File: src/rtl/instr_encoder_if.sv
// Field-bundle input, encoded-word output and error status of instr_encoder.
// The encoder takes the slave side; a producer/consumer takes the master side.
interface instr_encoder_if #(
    parameter int SEQ_W = 8,
    parameter int ERR_W = 8
);
    logic             in_valid;
    logic             in_ready;
    logic [3:0]       cond;
    logic [1:0]       op;
    logic [5:0]       funct;
    logic [3:0]       rn;
    logic [3:0]       rd;
    logic [11:0]      src2;
    logic [23:0]      imm24;
    logic             out_valid;
    logic             out_ready;
    logic [31:0]      out_instr;
    logic [SEQ_W-1:0] out_seq;
    logic             err_pulse;
    logic [ERR_W-1:0] err_cnt;

    modport master (
        output in_valid, cond, op, funct, rn, rd, src2, imm24, out_ready,
        input  in_ready, out_valid, out_instr, out_seq, err_pulse, err_cnt
    );

    modport slave (
        input  in_valid, cond, op, funct, rn, rd, src2, imm24, out_ready,
        output in_ready, out_valid, out_instr, out_seq, err_pulse, err_cnt
    );
endinterface

File: src/rtl/instr_encoder.sv
// Packs cond/Op/Funct/Rn/Rd/Src2/Imm24 into ARMv4 words behind a small FIFO.
// Illegal Op/Funct bundles are consumed, flagged and counted but never queued.
module instr_encoder #(
    parameter int DEPTH = 2,
    parameter int SEQ_W = 8,
    parameter int ERR_W = 8
) (
    input logic          clk,
    input logic          rst_n,
    instr_encoder_if.slave bus
);
    localparam int PW = $clog2(DEPTH);
    localparam int CW = PW + 1;

    logic [31:0]      r_mem_instr [DEPTH];
    logic [SEQ_W-1:0] r_mem_seq   [DEPTH];
    logic [PW-1:0]    r_wr_ptr;
    logic [PW-1:0]    r_rd_ptr;
    logic [CW-1:0]    r_count;
    logic [SEQ_W-1:0] r_seq;
    logic [ERR_W-1:0] r_err_cnt;
    logic             r_err_pulse;

    logic        w_full;
    logic        w_in_ready;
    logic        w_accept;
    logic        w_illegal;
    logic        w_push;
    logic        w_pop;
    logic [31:0] w_instr;

    // Ready looks only at the registered count, never at out_ready.
    assign w_full     = (r_count == CW'(DEPTH));
    assign w_in_ready = rst_n & ~w_full;
    assign w_accept   = bus.in_valid & w_in_ready;
    assign w_illegal  = (bus.op == 2'b11) |
                        ((bus.op == 2'b10) & ~bus.funct[5]);
    assign w_push     = w_accept & ~w_illegal;
    assign w_pop      = (r_count != '0) & bus.out_ready;

    always_comb begin
        w_instr = {bus.cond, bus.op, bus.funct,
                   bus.rn, bus.rd, bus.src2};
        if (bus.op == 2'b10) begin
            w_instr = {bus.cond, 2'b10, bus.funct[5:4], bus.imm24};
        end
    end

    always_ff @(posedge clk) begin
        if (w_push) begin
            r_mem_instr[r_wr_ptr] <= w_instr;
            r_mem_seq[r_wr_ptr]   <= r_seq;
        end
    end

    always_ff @(posedge clk) begin
        if (!rst_n) begin
            r_wr_ptr    <= '0;
            r_rd_ptr    <= '0;
            r_count     <= '0;
            r_seq       <= '0;
            r_err_cnt   <= '0;
            r_err_pulse <= 1'b0;
        end else begin
            r_err_pulse <= w_accept & w_illegal;
            if (w_push) begin
                r_wr_ptr <= r_wr_ptr + 1'b1;
                r_seq    <= r_seq + 1'b1;
            end
            if (w_pop) begin
                r_rd_ptr <= r_rd_ptr + 1'b1;
            end
            if (w_push && !w_pop) begin
                r_count <= r_count + 1'b1;
            end else if (!w_push && w_pop) begin
                r_count <= r_count - 1'b1;
            end
            if (w_accept && w_illegal && !(&r_err_cnt)) begin
                r_err_cnt <= r_err_cnt + 1'b1;
            end
        end
    end

    assign bus.in_ready  = w_in_ready;
    assign bus.out_valid = (r_count != '0);
    assign bus.out_instr = r_mem_instr[r_rd_ptr];
    assign bus.out_seq   = r_mem_seq[r_rd_ptr];
    assign bus.err_pulse = r_err_pulse;
    assign bus.err_cnt   = r_err_cnt;
endmodule

File: src/flat_wrapper.sv
// flat-port wrapper written by rule: the top's interface ports become plain ports
module instr_encoder_flat 
#(
    parameter int DEPTH = 2,
    parameter int SEQ_W = 8,
    parameter int ERR_W = 8
)
  (clk, rst_n, bus_in_valid, bus_cond, bus_op, bus_funct, bus_rn, bus_rd, bus_src2, bus_imm24, bus_out_ready, bus_in_ready, bus_out_valid, bus_out_instr, bus_out_seq, bus_err_pulse, bus_err_cnt);
  instr_encoder_if #(.SEQ_W(SEQ_W), .ERR_W(ERR_W)) bus_i ();
  input logic clk;
  input logic rst_n;
  input wire logic [$bits(bus_i.in_valid)-1:0] bus_in_valid;
  input wire logic [$bits(bus_i.cond)-1:0] bus_cond;
  input wire logic [$bits(bus_i.op)-1:0] bus_op;
  input wire logic [$bits(bus_i.funct)-1:0] bus_funct;
  input wire logic [$bits(bus_i.rn)-1:0] bus_rn;
  input wire logic [$bits(bus_i.rd)-1:0] bus_rd;
  input wire logic [$bits(bus_i.src2)-1:0] bus_src2;
  input wire logic [$bits(bus_i.imm24)-1:0] bus_imm24;
  input wire logic [$bits(bus_i.out_ready)-1:0] bus_out_ready;
  output wire logic [$bits(bus_i.in_ready)-1:0] bus_in_ready;
  output wire logic [$bits(bus_i.out_valid)-1:0] bus_out_valid;
  output wire logic [$bits(bus_i.out_instr)-1:0] bus_out_instr;
  output wire logic [$bits(bus_i.out_seq)-1:0] bus_out_seq;
  output wire logic [$bits(bus_i.err_pulse)-1:0] bus_err_pulse;
  output wire logic [$bits(bus_i.err_cnt)-1:0] bus_err_cnt;
  assign bus_i.in_valid = bus_in_valid;
  assign bus_i.cond = bus_cond;
  assign bus_i.op = bus_op;
  assign bus_i.funct = bus_funct;
  assign bus_i.rn = bus_rn;
  assign bus_i.rd = bus_rd;
  assign bus_i.src2 = bus_src2;
  assign bus_i.imm24 = bus_imm24;
  assign bus_i.out_ready = bus_out_ready;
  assign bus_in_ready = bus_i.in_ready;
  assign bus_out_valid = bus_i.out_valid;
  assign bus_out_instr = bus_i.out_instr;
  assign bus_out_seq = bus_i.out_seq;
  assign bus_err_pulse = bus_i.err_pulse;
  assign bus_err_cnt = bus_i.err_cnt;
  instr_encoder #(.DEPTH(DEPTH), .SEQ_W(SEQ_W), .ERR_W(ERR_W)) u_core (.clk(clk), .rst_n(rst_n), .bus(bus_i));
endmodule
File: config.mk
export PLATFORM = ihp-sg13g2
export DESIGN_NAME = instr_encoder_flat
export DESIGN_NICKNAME = d
export VERILOG_FILES = /design/src/rtl/instr_encoder_if.sv /design/src/rtl/instr_encoder.sv /design/src/flat_wrapper.sv
export SDC_FILE = /design/constraint.sdc
export NUM_CORES = 1
export LEC_CHECK = 0
export BUFFER_PORTS_ARGS = -buffer_cell sg13g2_buf_2
export CAP_MARGIN = 20
export CORE_MARGIN = 22
export CORE_UTILIZATION = 55
export DETAILED_ROUTE_END_ITERATION = 10
export PLACE_DENSITY = 0.8
export SLEW_MARGIN = 0
export SYNTH_ARGS = -nofsm -noshare
export SYNTH_HDL_FRONTEND = slang
export SYNTH_SLANG_ARGS = --single-unit
File: constraint.sdc
create_clock -name clk -period 1.22 [get_ports clk]
set_input_delay 0.244 -clock clk [delete_from_list [all_inputs] [get_ports clk]]
set_output_delay 0.244 -clock clk [all_outputs]
set_load 0.02 [all_outputs]
* Yosys cells after proc, flatten, opt, wreduce, memory -nomap -nowiden
Memories as Yosys holds them, arrays and structs flattened. A register that Yosys moved wholly into a read port is not among the register bits.
Index checks and enable logic that the tools add are counted.
** Operators by class
- Reduce and logical (&&, ||, !) cells :: 10
- Equal/unequal tests :: 3
- Multiplexer cells :: 9
- Add/subtract/negate cells :: 6
- Bitwise operators :: 10
** Operator list (count)
- two-way mux 28 bit :: 1
- adder 8 x 1 -> 8 bit (second input constant) :: 2
- AND reduction 8 bit :: 1
- AND 1 bit :: 6
- == test 2 bit (second input constant) :: 3
- two-way mux 1 bit :: 6
- logical AND 1 bit :: 4
- two-way mux 2 bit :: 2
- nonzero test 2 bit :: 2
- logical NOT 1 bit :: 3
- inverter 1 bit :: 3
- adder 1 bit (second input constant) :: 2
- adder 2 x 1 -> 2 bit (second input constant) :: 1
- subtractor 2 x 1 -> 2 bit (second input constant) :: 1
- bitwise OR 1 bit :: 1
** Word-level totals
- RAM bits :: 80
- Memories kept :: 2
- Register bits after elaboration :: 21
- Input port bits :: 60
- Logic and storage cells :: 46
** Memories
- u_core.r_mem_instr :: words 2, bits a word 32, rd ports 1, clocked after Yosys merged registers in 1, write ports 1, RTL line instr_encoder.sv:15 : logic [31:0] r_mem_instr [DEPTH];
- u_core.r_mem_seq :: words 2, bits a word 8, rd ports 1, clocked after Yosys merged registers in 1, write ports 1, RTL line instr_encoder.sv:16 : logic [SEQ_W-1:0] r_mem_seq [DEPTH];

* Logic depth before layout (Yosys ltp)
Gate-level depths: netlist of the first run.
- Depth in word-level cells :: 9
- Mapped depth :: 8

* Least setup slack after synthesis of the first run
Ideal clock, no wire load.
- Kind :: input to register
- From :: in bus_op[0]
- To :: mem u_core.r_mem_instr[1][0]
- Stages on the path :: 6
- Library setup time :: 118 ps
- Data arrival time :: 985 ps
- Setup slack :: 117 ps
- Path through :: nand2b_2 -> a221oi_1 -> buf_4 -> nand2_2 -> buf_8 -> mux2_1
** On the way
- Cells in the longest elaborated chain, start to end :: 7
** RTL lines
- start, declared :: RTL line flat_wrapper.sv:14 : input wire logic [$bits(bus_i.op)-1:0] bus_op;
- == test 2 bit :: RTL line instr_encoder.sv:37, instr_encoder.sv:44
- AND 1 bit :: RTL line instr_encoder.sv:37 : ((bus.op == 2'b10) & ~bus.funct[5]);
- bitwise OR 1 bit :: RTL line instr_encoder.sv:36 : assign w_illegal = (bus.op == 2'b11) |
- inverter 1 bit :: RTL line instr_encoder.sv:38 : assign w_push = w_accept & ~w_illegal;
- AND 1 bit :: RTL line instr_encoder.sv:38
- two-way mux 1 bit :: RTL line instr_encoder.sv:50 : if (w_push) begin
- two-way mux 1 bit (not written as such) :: RTL line instr_encoder.sv:51 : r_mem_instr[r_wr_ptr] <= w_instr;
- end, declared :: RTL line instr_encoder.sv:15
Several ways; a longest one is shown, not always the timed one.

==> results of run 1 <==
## placed cells by master (no fill, tap or decap), types with 2 or more instances in the layout
cell type / n
sg13g2_mux2_1: 148
sg13g2_mux2_2: 3
sg13g2_a21o_1: 6
sg13g2_nand2b_1: 3
sg13g2_buf_1: 17
sg13g2_nand2b_2: 3
sg13g2_and2_1: 12
sg13g2_o21ai_1: 3
sg13g2_tiehi: 102
sg13g2_nand3_1: 8
sg13g2_buf_2: 106
sg13g2_nor3_1: 2
sg13g2_nor2_1: 10
sg13g2_buf_16: 2
sg13g2_inv_1: 20
sg13g2_buf_4: 9
sg13g2_and4_1: 6
sg13g2_xnor2_1: 3
sg13g2_buf_8: 39
sg13g2_nand2_1: 4
sg13g2_dfrbpq_1: 101
sg13g2_a21oi_1: 9
sg13g2_or2_1: 2
sg13g2_nand4_1: 7
## worst max-delay path by stage
stage	to	slack (ps)	cells past startpoint
after floorplan	u_core.r_mem_instr[1][0]$_DFFE_PP_	120	6
after global placement	u_core.r_mem_instr[1][22]$_DFFE_PP_	30	8
after detailed placement	u_core.r_seq[1]$_SDFFE_PN0P_	-10	8
after CTS	bus_out_instr[18]	-40	4
after global routing	bus_out_instr[18]	-90	4
final	bus_out_instr[18]	-20	4
## cells by family after synthesis
| group | share of synthesized area [%] |
|---|---|
| multiplexers | 30.2 |
| flip-flops | 55.2 |
| AND/OR/NAND/NOR | 6.51 |
| buffers and inverters | 5.17 |
| AO/OA/AOI/OAI | 2.20 |
| XOR/XNOR | 0.641 |
| other | 0.0801 |
## cell usage after synthesis, types with 6 or more instances
cell type | count | area share, %
sg13g2_and2_1 | 12 | 1.2
sg13g2_nand4_1 | 7 | 0.84
sg13g2_buf_1 | 9 | 0.72
sg13g2_nor2_1 | 10 | 0.80
sg13g2_a21oi_1 | 9 | 0.90
sg13g2_buf_8 | 9 | 2.3
sg13g2_and4_1 | 6 | 0.96
sg13g2_a21o_1 | 6 | 0.84
sg13g2_inv_1 | 10 | 0.60
sg13g2_dfrbpq_1 | 102 | 55
sg13g2_nand3_1 | 8 | 0.80
sg13g2_mux2_1 | 151 | 30
## layout make-up
class	count	area, um2
sequential	102	5000
fill	677	4310
multi-input combinational	234	3590
timing repair buffer	156	1830
tie	102	740
clock buffer	17	392
inverter	11	65.3
clock inverter	10	54.4
## critical path, stage by stage (launching register included)
cell,delay (ps)
sg13g2_dfrbpq_2,200
sg13g2_buf_8,90
sg13g2_buf_8,80
sg13g2_mux2_1,180
sg13g2_buf_8,100
## layer usage
metal	vias up	share of wire, %	track usage [%]
Metal5	-	0	0
Metal3	27	42	11.2
Metal2	1446	57	19.5
Metal4	0	0.88	0
Metal1	1821	-	-
## per-stage QoR
step | cell area (um2) | hold WS [ps]
2_1_floorplan | 9790 | 299
3_3_place_gp | 10900 | 308
3_5_place_dp | 10900 | 309
4_1_cts | 11600 | 97.7
5_1_grt | 11700 | 65.2
6_report | 11700 | 108
## power by group through the flow
stage / clock network (mW) / registers [mW] / logic, mW
2_1_floorplan: 0 / 5.44 / 0.991
3_3_place_gp: 0 / 5.50 / 1.39
3_5_place_dp: 0 / 5.53 / 1.42
4_1_cts: 1.86 / 5.48 / 1.60
5_1_grt: 1.98 / 5.52 / 1.75
6_report: 1.81 / 5.47 / 1.64
## flip-flops by register name, summed over array words and instances, names as in the netlist, named ones only
| name | cells |
|---|---|
| u_core.bus.err_cnt | 8 |
| u_core.bus.err_pulse | 1 |
| u_core.r_count | 2 |
| u_core.r_mem_instr | 64 |
| u_core.r_mem_seq | 16 |
| u_core.r_rd_ptr | 1 |
| u_core.r_seq | 8 |
| u_core.r_wr_ptr | 1 |
## what timing repair did
| action | CTS | global route |
|---|---|---|
| hold endpoints to repair | 0 | 0 |
| setup endpoints to repair | 34 | 39 |
| setup buffers | 2 | 2 |
| gates resized for setup | 27 | 8 |
==> flow_summary.json, run 1 <==
{
  "outcome": "finished with violations",
  "violations_in_the_final_reports": "fanout limit, setup timing",
  "grt_pass1_vias": 3613,
  "slew-limit-headroom_pct": 90.2,
  "cts-buffers-inserted": 17,
  "power-per-cell-area_mw_per_mm2": 764,
  "max_clock_freq_mhz": 808,
  "worst_skew_pair.late_latency_ps": 340,
  "largest_fanout_on_the_critical_path": 8,
  "report.power.total_mw": 8.92,
  "finalHoldViolCount": 0,
  "finish.utilization_pct": 73.0,
  "detail_route.first_pass.iterations": 4,
  "drt-wirelength-per-cell_um": 25.3,
  "drt-vias-per-instance": 5.21,
  "yosys_most_used_dff": "sg13g2_dfrbpq_1",
  "synthToLayoutAreaGrowth_pct": 28.9,
  "die_area_mm2": 0.0297,
  "chipWidth_um": 172,
  "die_h_um": 172,
  "power.sequential.fraction_pct": 61.3,
  "setup_viol_count_final": 5,
  "rsz0062_at_grt": "yes",
  "post_route_cells_drive_above_1_share_pct": 26.1,
  "metal4RoutedLength_um": 141,
  "syn-cell-area_mm2": 0.00906,
  "n_antenna_cell": 0,
  "detailedPlacementHpwl_mm": 12.7,
  "placedCellCount": 601,
  "drc_errors": 0,
  "yosys_warn_count": 1,
  "final_antenna_net_count": 0,
  "clock_tree_sinks": 102,
  "grt_antenna_before_repair": 0,
  "fanout_violations": 1,
  "finClkSkew_ps": 4.26,
  "dr_total_vias": 3294,
  "comb_power_share_pct": 18.3,
  "tapCellCount": 0,
  "synth.yosys.seq_area_share_pct": 55.2,
  "hold_crit_depth": 2,
  "worst_setup_path_start_kind": "flip-flop",
  "detail_route.wirelength.metal2_mm": 9.17,
  "synth_cells": 374,
  "hold_path.startpoint": "bus_cond[2]",
  "grt_pass1_wl_mm": 24.5,
  "postRouteWirelength_mm": 16.0,
  "timing.max_cap.violations": 0,
  "swShare_pct": 18.4,
  "max_rail_drop_vdd_uv": 7370,
  "wl_metal3_mm": 6.70,
  "length_in_cells_of_the_worst_reg_to_reg_path": 7,
  "holdBufCountCts": 0,
  "crit_path_end_kind": "output pin",
  "cts.reportedPaths.clkPinSlew_ps": 40,
  "tightest_slew_ps": 246,
  "timing.setup.critical_path_class": "reg -> out",
  "final_nets": 684,
  "regToRegStartpoint": "u_core.r_count[0]$_SDFFE_PN0P_",
  "finalCritPeriodShare_pct": 101,
  "ys_ff_latch": 102,
  "power.net_switching_mw": 1.64,
  "dpl_worst_slack_ps": -11.9,
  "regToRegSetupSlack_ps": 90,
  "clock_tree.root_cell": "sg13g2_buf_4",
  "clock_power_share_pct": 20.3,
  "floorplan.initialDensity_pct": 56.7,
  "total_leakage_power_nw": 363,
  "layout_min_cycle_time_ps": 1240,
  "capturing_point_of_the_worst_reg2reg_path": "u_core.r_mem_instr[1][13]$_DFFE_PP_",
  "post_layout_nonfiller_instances": 632,
  "detail_route.iter0.violations": 144,
  "cts_tree": "done",
  "placeableCoreArea_mm2": 0.0160,
  "row_count": 33,
  "internal_power_mw": 7.28,
  "type_of_the_worst_min_delay_path": "in -> reg",
  "grt_use_total_pct": 7.41,
  "floorplan.io_pins": 111,
  "grt-ovfl-total": 0,
  "synthesis.area_per_instance_um2": 24.2,
  "ys_types": 29,
  "maxSlewViolCount": 0,
  "hold_path_end": "u_core.r_mem_instr[1][30]$_DFFE_PP_",
  "htree_num_levels": 4,
  "clockBufferDepth": 2,
  "io_buf_count": 110,
  "grt_max_degree": 17,
  "required_arrival_time_at_the_worst_endpoint_ps": 980,
  "fin_worst_setup_slack_ps": -17.7,
  "place_congestion": 0.496,
  "cp_data_arrival_time_ps": 990,
  "timing.setup.tns_ps": -30.5
}
Power figures use the tool's default switching activity.
==> run 2, diff against run 1 <==
Settings changed: CORE_UTILIZATION 55 to 45, PLACE_DENSITY 0.8 to 0.67.
==> run 2 against run 1 <==
Net effect:
- the run ends with fanout limit unresolved
- first-iteration DRC count fell by 37%
- clock skew is 1.7 ps higher
- via count fell by 2.0%
- count of clock-buffer cells in the layout stayed put
- register-to-register slack improved by 30 ps
- maximum frequency increased by 4.0%
- flip-flop and latch count unchanged
- utilization fell by 12 points
- largest cell class unchanged
- largest power group unchanged
==> flow_summary.json, run 2 (synthesis gave the netlist of run 1 again) <==
{
  "outcome": "finished with violations",
  "violations_in_the_final_reports": "fanout limit",
  "fanout_violations": 1,
  "layout_min_cycle_time_ps": 1190,
  "required_arrival_time_at_the_worst_endpoint_ps": 980,
  "grt-ovfl-total": 0,
  "grt_pass1_wl_mm": 24.4,
  "dr_total_vias": 3227,
  "post_route_cells_drive_above_1_share_pct": 26.5,
  "worst_setup_path_start_kind": "flip-flop",
  "layout.cell_area.non_filler_mm2": 0.0121,
  "holdBufCountCts": 0,
  "path_cells": "buf_8 > buf_8 > mux2_1 > buf_2",
  "drc_errors": 0,
  "max_clock_freq_mhz": 840,
  "clock_tree_sinks": 102,
  "finalHoldViolCount": 0,
  "row_count": 37,
  "die_h_um": 186,
  "grt_max_degree": 17,
  "cp_data_arrival_time_ps": 950,
  "floorplan.initialDensity_pct": 45.7,
  "cts.reportedPaths.clkPinSlew_ps": 30,
  "worst_path_dominant_cell_family": "buffers and inverters",
  "placeableCoreArea_mm2": 0.0198,
  "clockBufferDepth": 2,
  "largest_reg_flops": 64,
  "largest_register": "u_core.r_mem_instr",
  "grt_antenna_before_repair": 0,
  "io_buf_count": 110,
  "finalCritPeriodShare_pct": 97.6,
  "detailedPlacementHpwl_mm": 12.6,
  "place_congestion": 0.512,
  "slowest_stage": "sg13g2_dfrbpq_2",
  "grt_use_total_pct": 6.37,
  "filler_cell_count": 1003,
  "power-per-cell-area_mw_per_mm2": 832,
  "clock_tree.root_cell": "sg13g2_buf_8",
  "crit_path_end_kind": "output pin",
  "timing.setup.critical_path_class": "reg -> out",
  "worst_skew_pair.late_latency_ps": 300,
  "tightest_slew_ps": 218,
  "postRouteWirelength_mm": 16.0,
  "max_rail_drop_vdd_uv": 7320,
  "grt_pass1_vias": 3606,
  "drt-vias-per-instance": 5.10,
  "final_nets": 685,
  "setup_viol_count_final": 0,
  "cp_buf_inv_count": 3,
  "finClkSkew_ps": 6.00,
  "drt-wirelength-per-cell_um": 25.3,
  "floorplan.io_pins": 111,
  "final_antenna_net_count": 0,
  "type_of_the_worst_min_delay_path": "in -> reg",
  "top_library_cells_by_usage_in_the_layout_fill_and_taps_aside": "sg13g2_mux2_1, sg13g2_buf_2, sg13g2_tiehi",
  "crit_path_max_incr_delay_ps": 200,
  "slew-limit-headroom_pct": 91.3,
  "hold_path.startpoint": "bus_cond[1]",
  "total_leakage_power_nw": 576,
  "cts_tree": "done",
  "regToRegStartpoint": "u_core.r_count[1]$_SDFFE_PN0P_",
  "cpMostUsedCell": "sg13g2_buf_8",
  "detail_route.iter0.violations": 91,
  "finish.utilization_pct": 61.1,
  "n_antenna_cell": 0,
  "chipWidth_um": 186,
  "cts-buffers-inserted": 17,
  "synthToLayoutAreaGrowth_pct": 33.6,
  "timing.max_cap.violations": 0,
  "maxSlewViolCount": 0,
  "rsz0062_at_grt": "yes",
  "largest_registers": "u_core.r_mem_instr (64), u_core.r_mem_seq (16)",
  "detail_route.first_pass.iterations": 4,
  "die_area_mm2": 0.0346,
  "htree_num_levels": 4,
  "tapCellCount": 0,
  "largest_fanout_on_the_critical_path": 7,
  "layout.cells.most_common": "sg13g2_mux2_1",
  "placed_cell_area_mm2": 0.0110
}
run 2: cell types whose count changed in the layout (fill, tap and decap cells not counted), sizes merged:
cell  previous run  this run
buf            173       174
run 2: what timing repair did:
action,4_1_cts,5_1_grt
endpoints found under the setup margin,38,12
setup buffers,0,1
gates resized for setup,18,12
run 2: final cells by class:
class                   count  area (um2)  area share (%)
flip-flops and latches    102        5000            41.3
multi-input cells         234        3590            29.6
repair buffers            157        1910            15.8
clock buffers              17         749            6.19
tie cells                 102         740            6.12
inverters                  11        65.3           0.540
clock inverters            10        54.4           0.450
run 2: power breakdown:
group | switching [mW] | total [mW] | internal (mW)
Sequential | 0.193 | 5.47 | 5.28
Combinational | 0.639 | 1.60 | 0.965
Clock | 1.00 | 2.99 | 1.99
run 2: path summary, 6_finish.rpt:
kind,endpoint,slack (ps),cells after the start
setup reg to reg,u_core.r_seq[4]$_SDFFE_PN0P_,120,6
setup / recovery,bus_out_instr[23],30,4
hold / removal,u_core.r_mem_instr[1][29]$_DFFE_PP_,150,2
hold reg to reg,u_core.r_mem_instr[0][1]$_DFFE_PP_,310,1
run 2: per-layer routing:
metal / track usage (%) / up-vias / wire length [um] / share of wire (%)
Metal5: 0 / - / 0 / 0
Metal4: 0.239 / 0 / 111 / 0.69
Metal3: 9.89 / 9 / 6930 / 43
Metal2: 16.1 / 1398 / 8990 / 56
Metal1: - / 1820 / - / -
run 2: worst register-to-register path, stage by stage (launching register included):
cell and delay [ps]:
sg13g2_dfrbpq_1 230, sg13g2_a221oi_1 180, sg13g2_buf_2 140, sg13g2_buf_2 110, sg13g2_buf_1 120, sg13g2_nand3_1 120, sg13g2_a21oi_1 90
run 2: metrics by stage:
stage | setup slack [ps] | total power [mW] | instances | hold slack [ps] | setup TNS (ps)
after detailed placement | -19.2 | 6.95 | 605 | 311 | -112
after global placement | 2.73 | 6.92 | 605 | 308 | 0
after floorplan | 117 | 6.43 | 475 | 299 | 0
after global routing | -11.4 | 10.4 | 633 | 117 | -53.3
after CTS | 3.75 | 10.0 | 632 | 129 | 0
final | 29.4 | 10.1 | 633 | 147 | 0
==> run 3, diff against run 2 <==
Settings changed: SETUP_SLACK_MARGIN set to 0.1.
==> run 3 against run 2 <==
Net effect:
- the run still ends with fanout limit unresolved
- wire length up 0.46%
- worst setup slack worse by 8.8 ps
- final cell count up 0.32%
- cell area up 3.6%
- utilization up 2.2 points
- die area unchanged
- register-to-register slack better by 40 ps
- clock skew down 3.7 ps
- critical path type unchanged
- largest cell class unchanged
- highest routed layer unchanged
==> flow_summary.json, run 3 (synthesis gave the netlist of run 1 again) <==
{
  "outcome": "finished with violations",
  "violations_in_the_final_reports": "fanout limit",
  "final_nets": 687,
  "finish.utilization_pct": 63.3,
  "drt-vias-per-instance": 5.13,
  "slew-limit-headroom_pct": 92.4,
  "detail_route.iter0.violations": 70,
  "max_rail_drop_vdd_uv": 7320,
  "final_antenna_net_count": 0,
  "largest_reg_flops": 64,
  "tightest_slew_ps": 190,
  "finClkSkew_ps": 2.28,
  "place_congestion": 0.512,
  "crit_path_end_kind": "output pin",
  "cts_tree": "done",
  "floorplan.initialDensity_pct": 45.7,
  "finalCritPeriodShare_pct": 98.3,
  "required_arrival_time_at_the_worst_endpoint_ps": 980,
  "grt_max_degree": 17,
  "cp_data_arrival_time_ps": 960,
  "hold_crit_depth": 2,
  "report.power.total_mw": 10.4,
  "grt_pass1_wl_mm": 24.6,
  "die_area_mm2": 0.0346,
  "grt_antenna_before_repair": 0,
  "power-per-cell-area_mw_per_mm2": 829,
  "drc_errors": 0,
  "detailedPlacementHpwl_mm": 12.6,
  "clockBufferDepth": 2,
  "chipWidth_um": 186,
  "timing.setup.critical_path_class": "reg -> out",
  "layout_min_cycle_time_ps": 1200,
  "top_library_cells_by_usage_in_the_layout_fill_and_taps_aside": "sg13g2_mux2_1, sg13g2_tiehi, sg13g2_dfrbpq_1",
  "max_clock_freq_mhz": 834,
  "drt-wirelength-per-cell_um": 25.4,
  "maxSlewViolCount": 0,
  "type_of_the_worst_min_delay_path": "in -> reg",
  "layout.cells.most_common": "sg13g2_mux2_1",
  "grt_use_total_pct": 6.42,
  "length_in_cells_of_the_worst_reg_to_reg_path": 6,
  "htree_num_levels": 4,
  "timing.max_cap.violations": 0,
  "grt-ovfl-total": 0,
  "detail_route.first_pass.iterations": 4,
  "largest_registers": "u_core.r_mem_instr (64), u_core.r_mem_seq (16)",
  "synthToLayoutAreaGrowth_pct": 38.5,
  "rsz0062_at_grt": "yes",
  "cts-buffers-inserted": 17,
  "largest_fanout_on_the_critical_path": 4,
  "postRouteWirelength_mm": 16.1,
  "filler_cell_count": 974,
  "largest_register": "u_core.r_mem_instr",
  "setup_viol_count_final": 0,
  "finalHoldViolCount": 0,
  "fanout_violations": 1,
  "tapCellCount": 0,
  "io_buf_count": 110,
  "n_antenna_cell": 0,
  "post_route_cells_drive_above_1_share_pct": 27.2,
  "placeableCoreArea_mm2": 0.0198,
  "cts.reportedPaths.clkPinSlew_ps": 30,
  "dr_total_vias": 3255,
  "die_h_um": 186,
  "grt_pass1_vias": 3640,
  "clock_tree_sinks": 102,
  "clock_tree.root_cell": "sg13g2_buf_8",
  "row_count": 37,
  "worst_skew_pair.late_latency_ps": 290,
  "total_leakage_power_nw": 563,
  "worst_setup_path_start_kind": "flip-flop",
  "floorplan.io_pins": 111
}
==> run 3: what timing repair did <==
action / CTS / global route
endpoints found under the setup margin: 40 / 73
setup buffers: 1 / 2
hold buffers: 0 / 0
resized for setup: 30 / 32
pin swaps: 0 / 2
==> run 3: per-layer routing <==
| metal | track usage, % | routed length (um) | vias to the layer above |
|---|---|---|---|
| Metal1 | - | - | 1823 |
| Metal2 | 16.3 | 9020 | 1408 |
| Metal3 | 9.93 | 6830 | 24 |
| Metal4 | 0.239 | 265 | 0 |
| Metal5 | 0 | 0 | - |
==> run 3: final timing paths <==
check | startpoint | end | slack (ps)
setup / recovery | flip-flop | bus_out_seq[7] | 20
hold / removal | bus_funct[4] | u_core.r_mem_instr[0][24]$_DFFE_PP_ | 150
setup reg to reg | u_core.r_count[1]$_SDFFE_PN0P_ | u_core.r_seq[1]$_SDFFE_PN0P_ | 160
hold reg to reg | u_core.r_mem_instr[0][1]$_DFFE_PP_ | u_core.r_mem_instr[0][1]$_DFFE_PP_ | 310
==> run 3: power by group <==
| part | internal, mW | total (mW) | switching [mW] |
|---|---|---|---|
| logic | 1.25 | 1.93 | 0.684 |
| registers | 5.28 | 5.48 | 0.194 |
| clock network | 1.99 | 2.99 | 1.00 |
==> run 3: area by class of cell <==
| class | instances | area, um2 | share of cell area [%] |
|---|---|---|---|
| Sequential cell | 102 | 5000 | 39.9 |
| Tie cell | 102 | 740 | 5.90 |
| Clock inverter | 10 | 54.4 | 0.434 |
| Timing Repair Buffer | 159 | 2340 | 18.7 |
| Clock buffer | 17 | 749 | 5.97 |
| Inverter | 11 | 65.3 | 0.521 |
| Multi-Input combinational cell | 234 | 3590 | 28.6 |
==> run 3: critical path, stage by stage (launching register included) <==
cell and delay [ps]:
sg13g2_dfrbpq_2 200, sg13g2_buf_8 100, sg13g2_buf_8 80, sg13g2_mux2_2 190
sg13g2_buf_8 90
==> run 3: per-stage QoR <==
step | instance area [um2] | setup TNS, ps | instances | worst slack, ps | hold slack, ps
global placement | 11000 | 0 | 605 | 2.73 | 308
floorplan | 9790 | 0 | 475 | 117 | 299
CTS | 12100 | 0 | 633 | 9.59 | 129
detailed placement | 11000 | -112 | 605 | -19.2 | 311
finish | 12500 | 0 | 635 | 20.6 | 149
global route | 12500 | -103 | 635 | -15.0 | 117
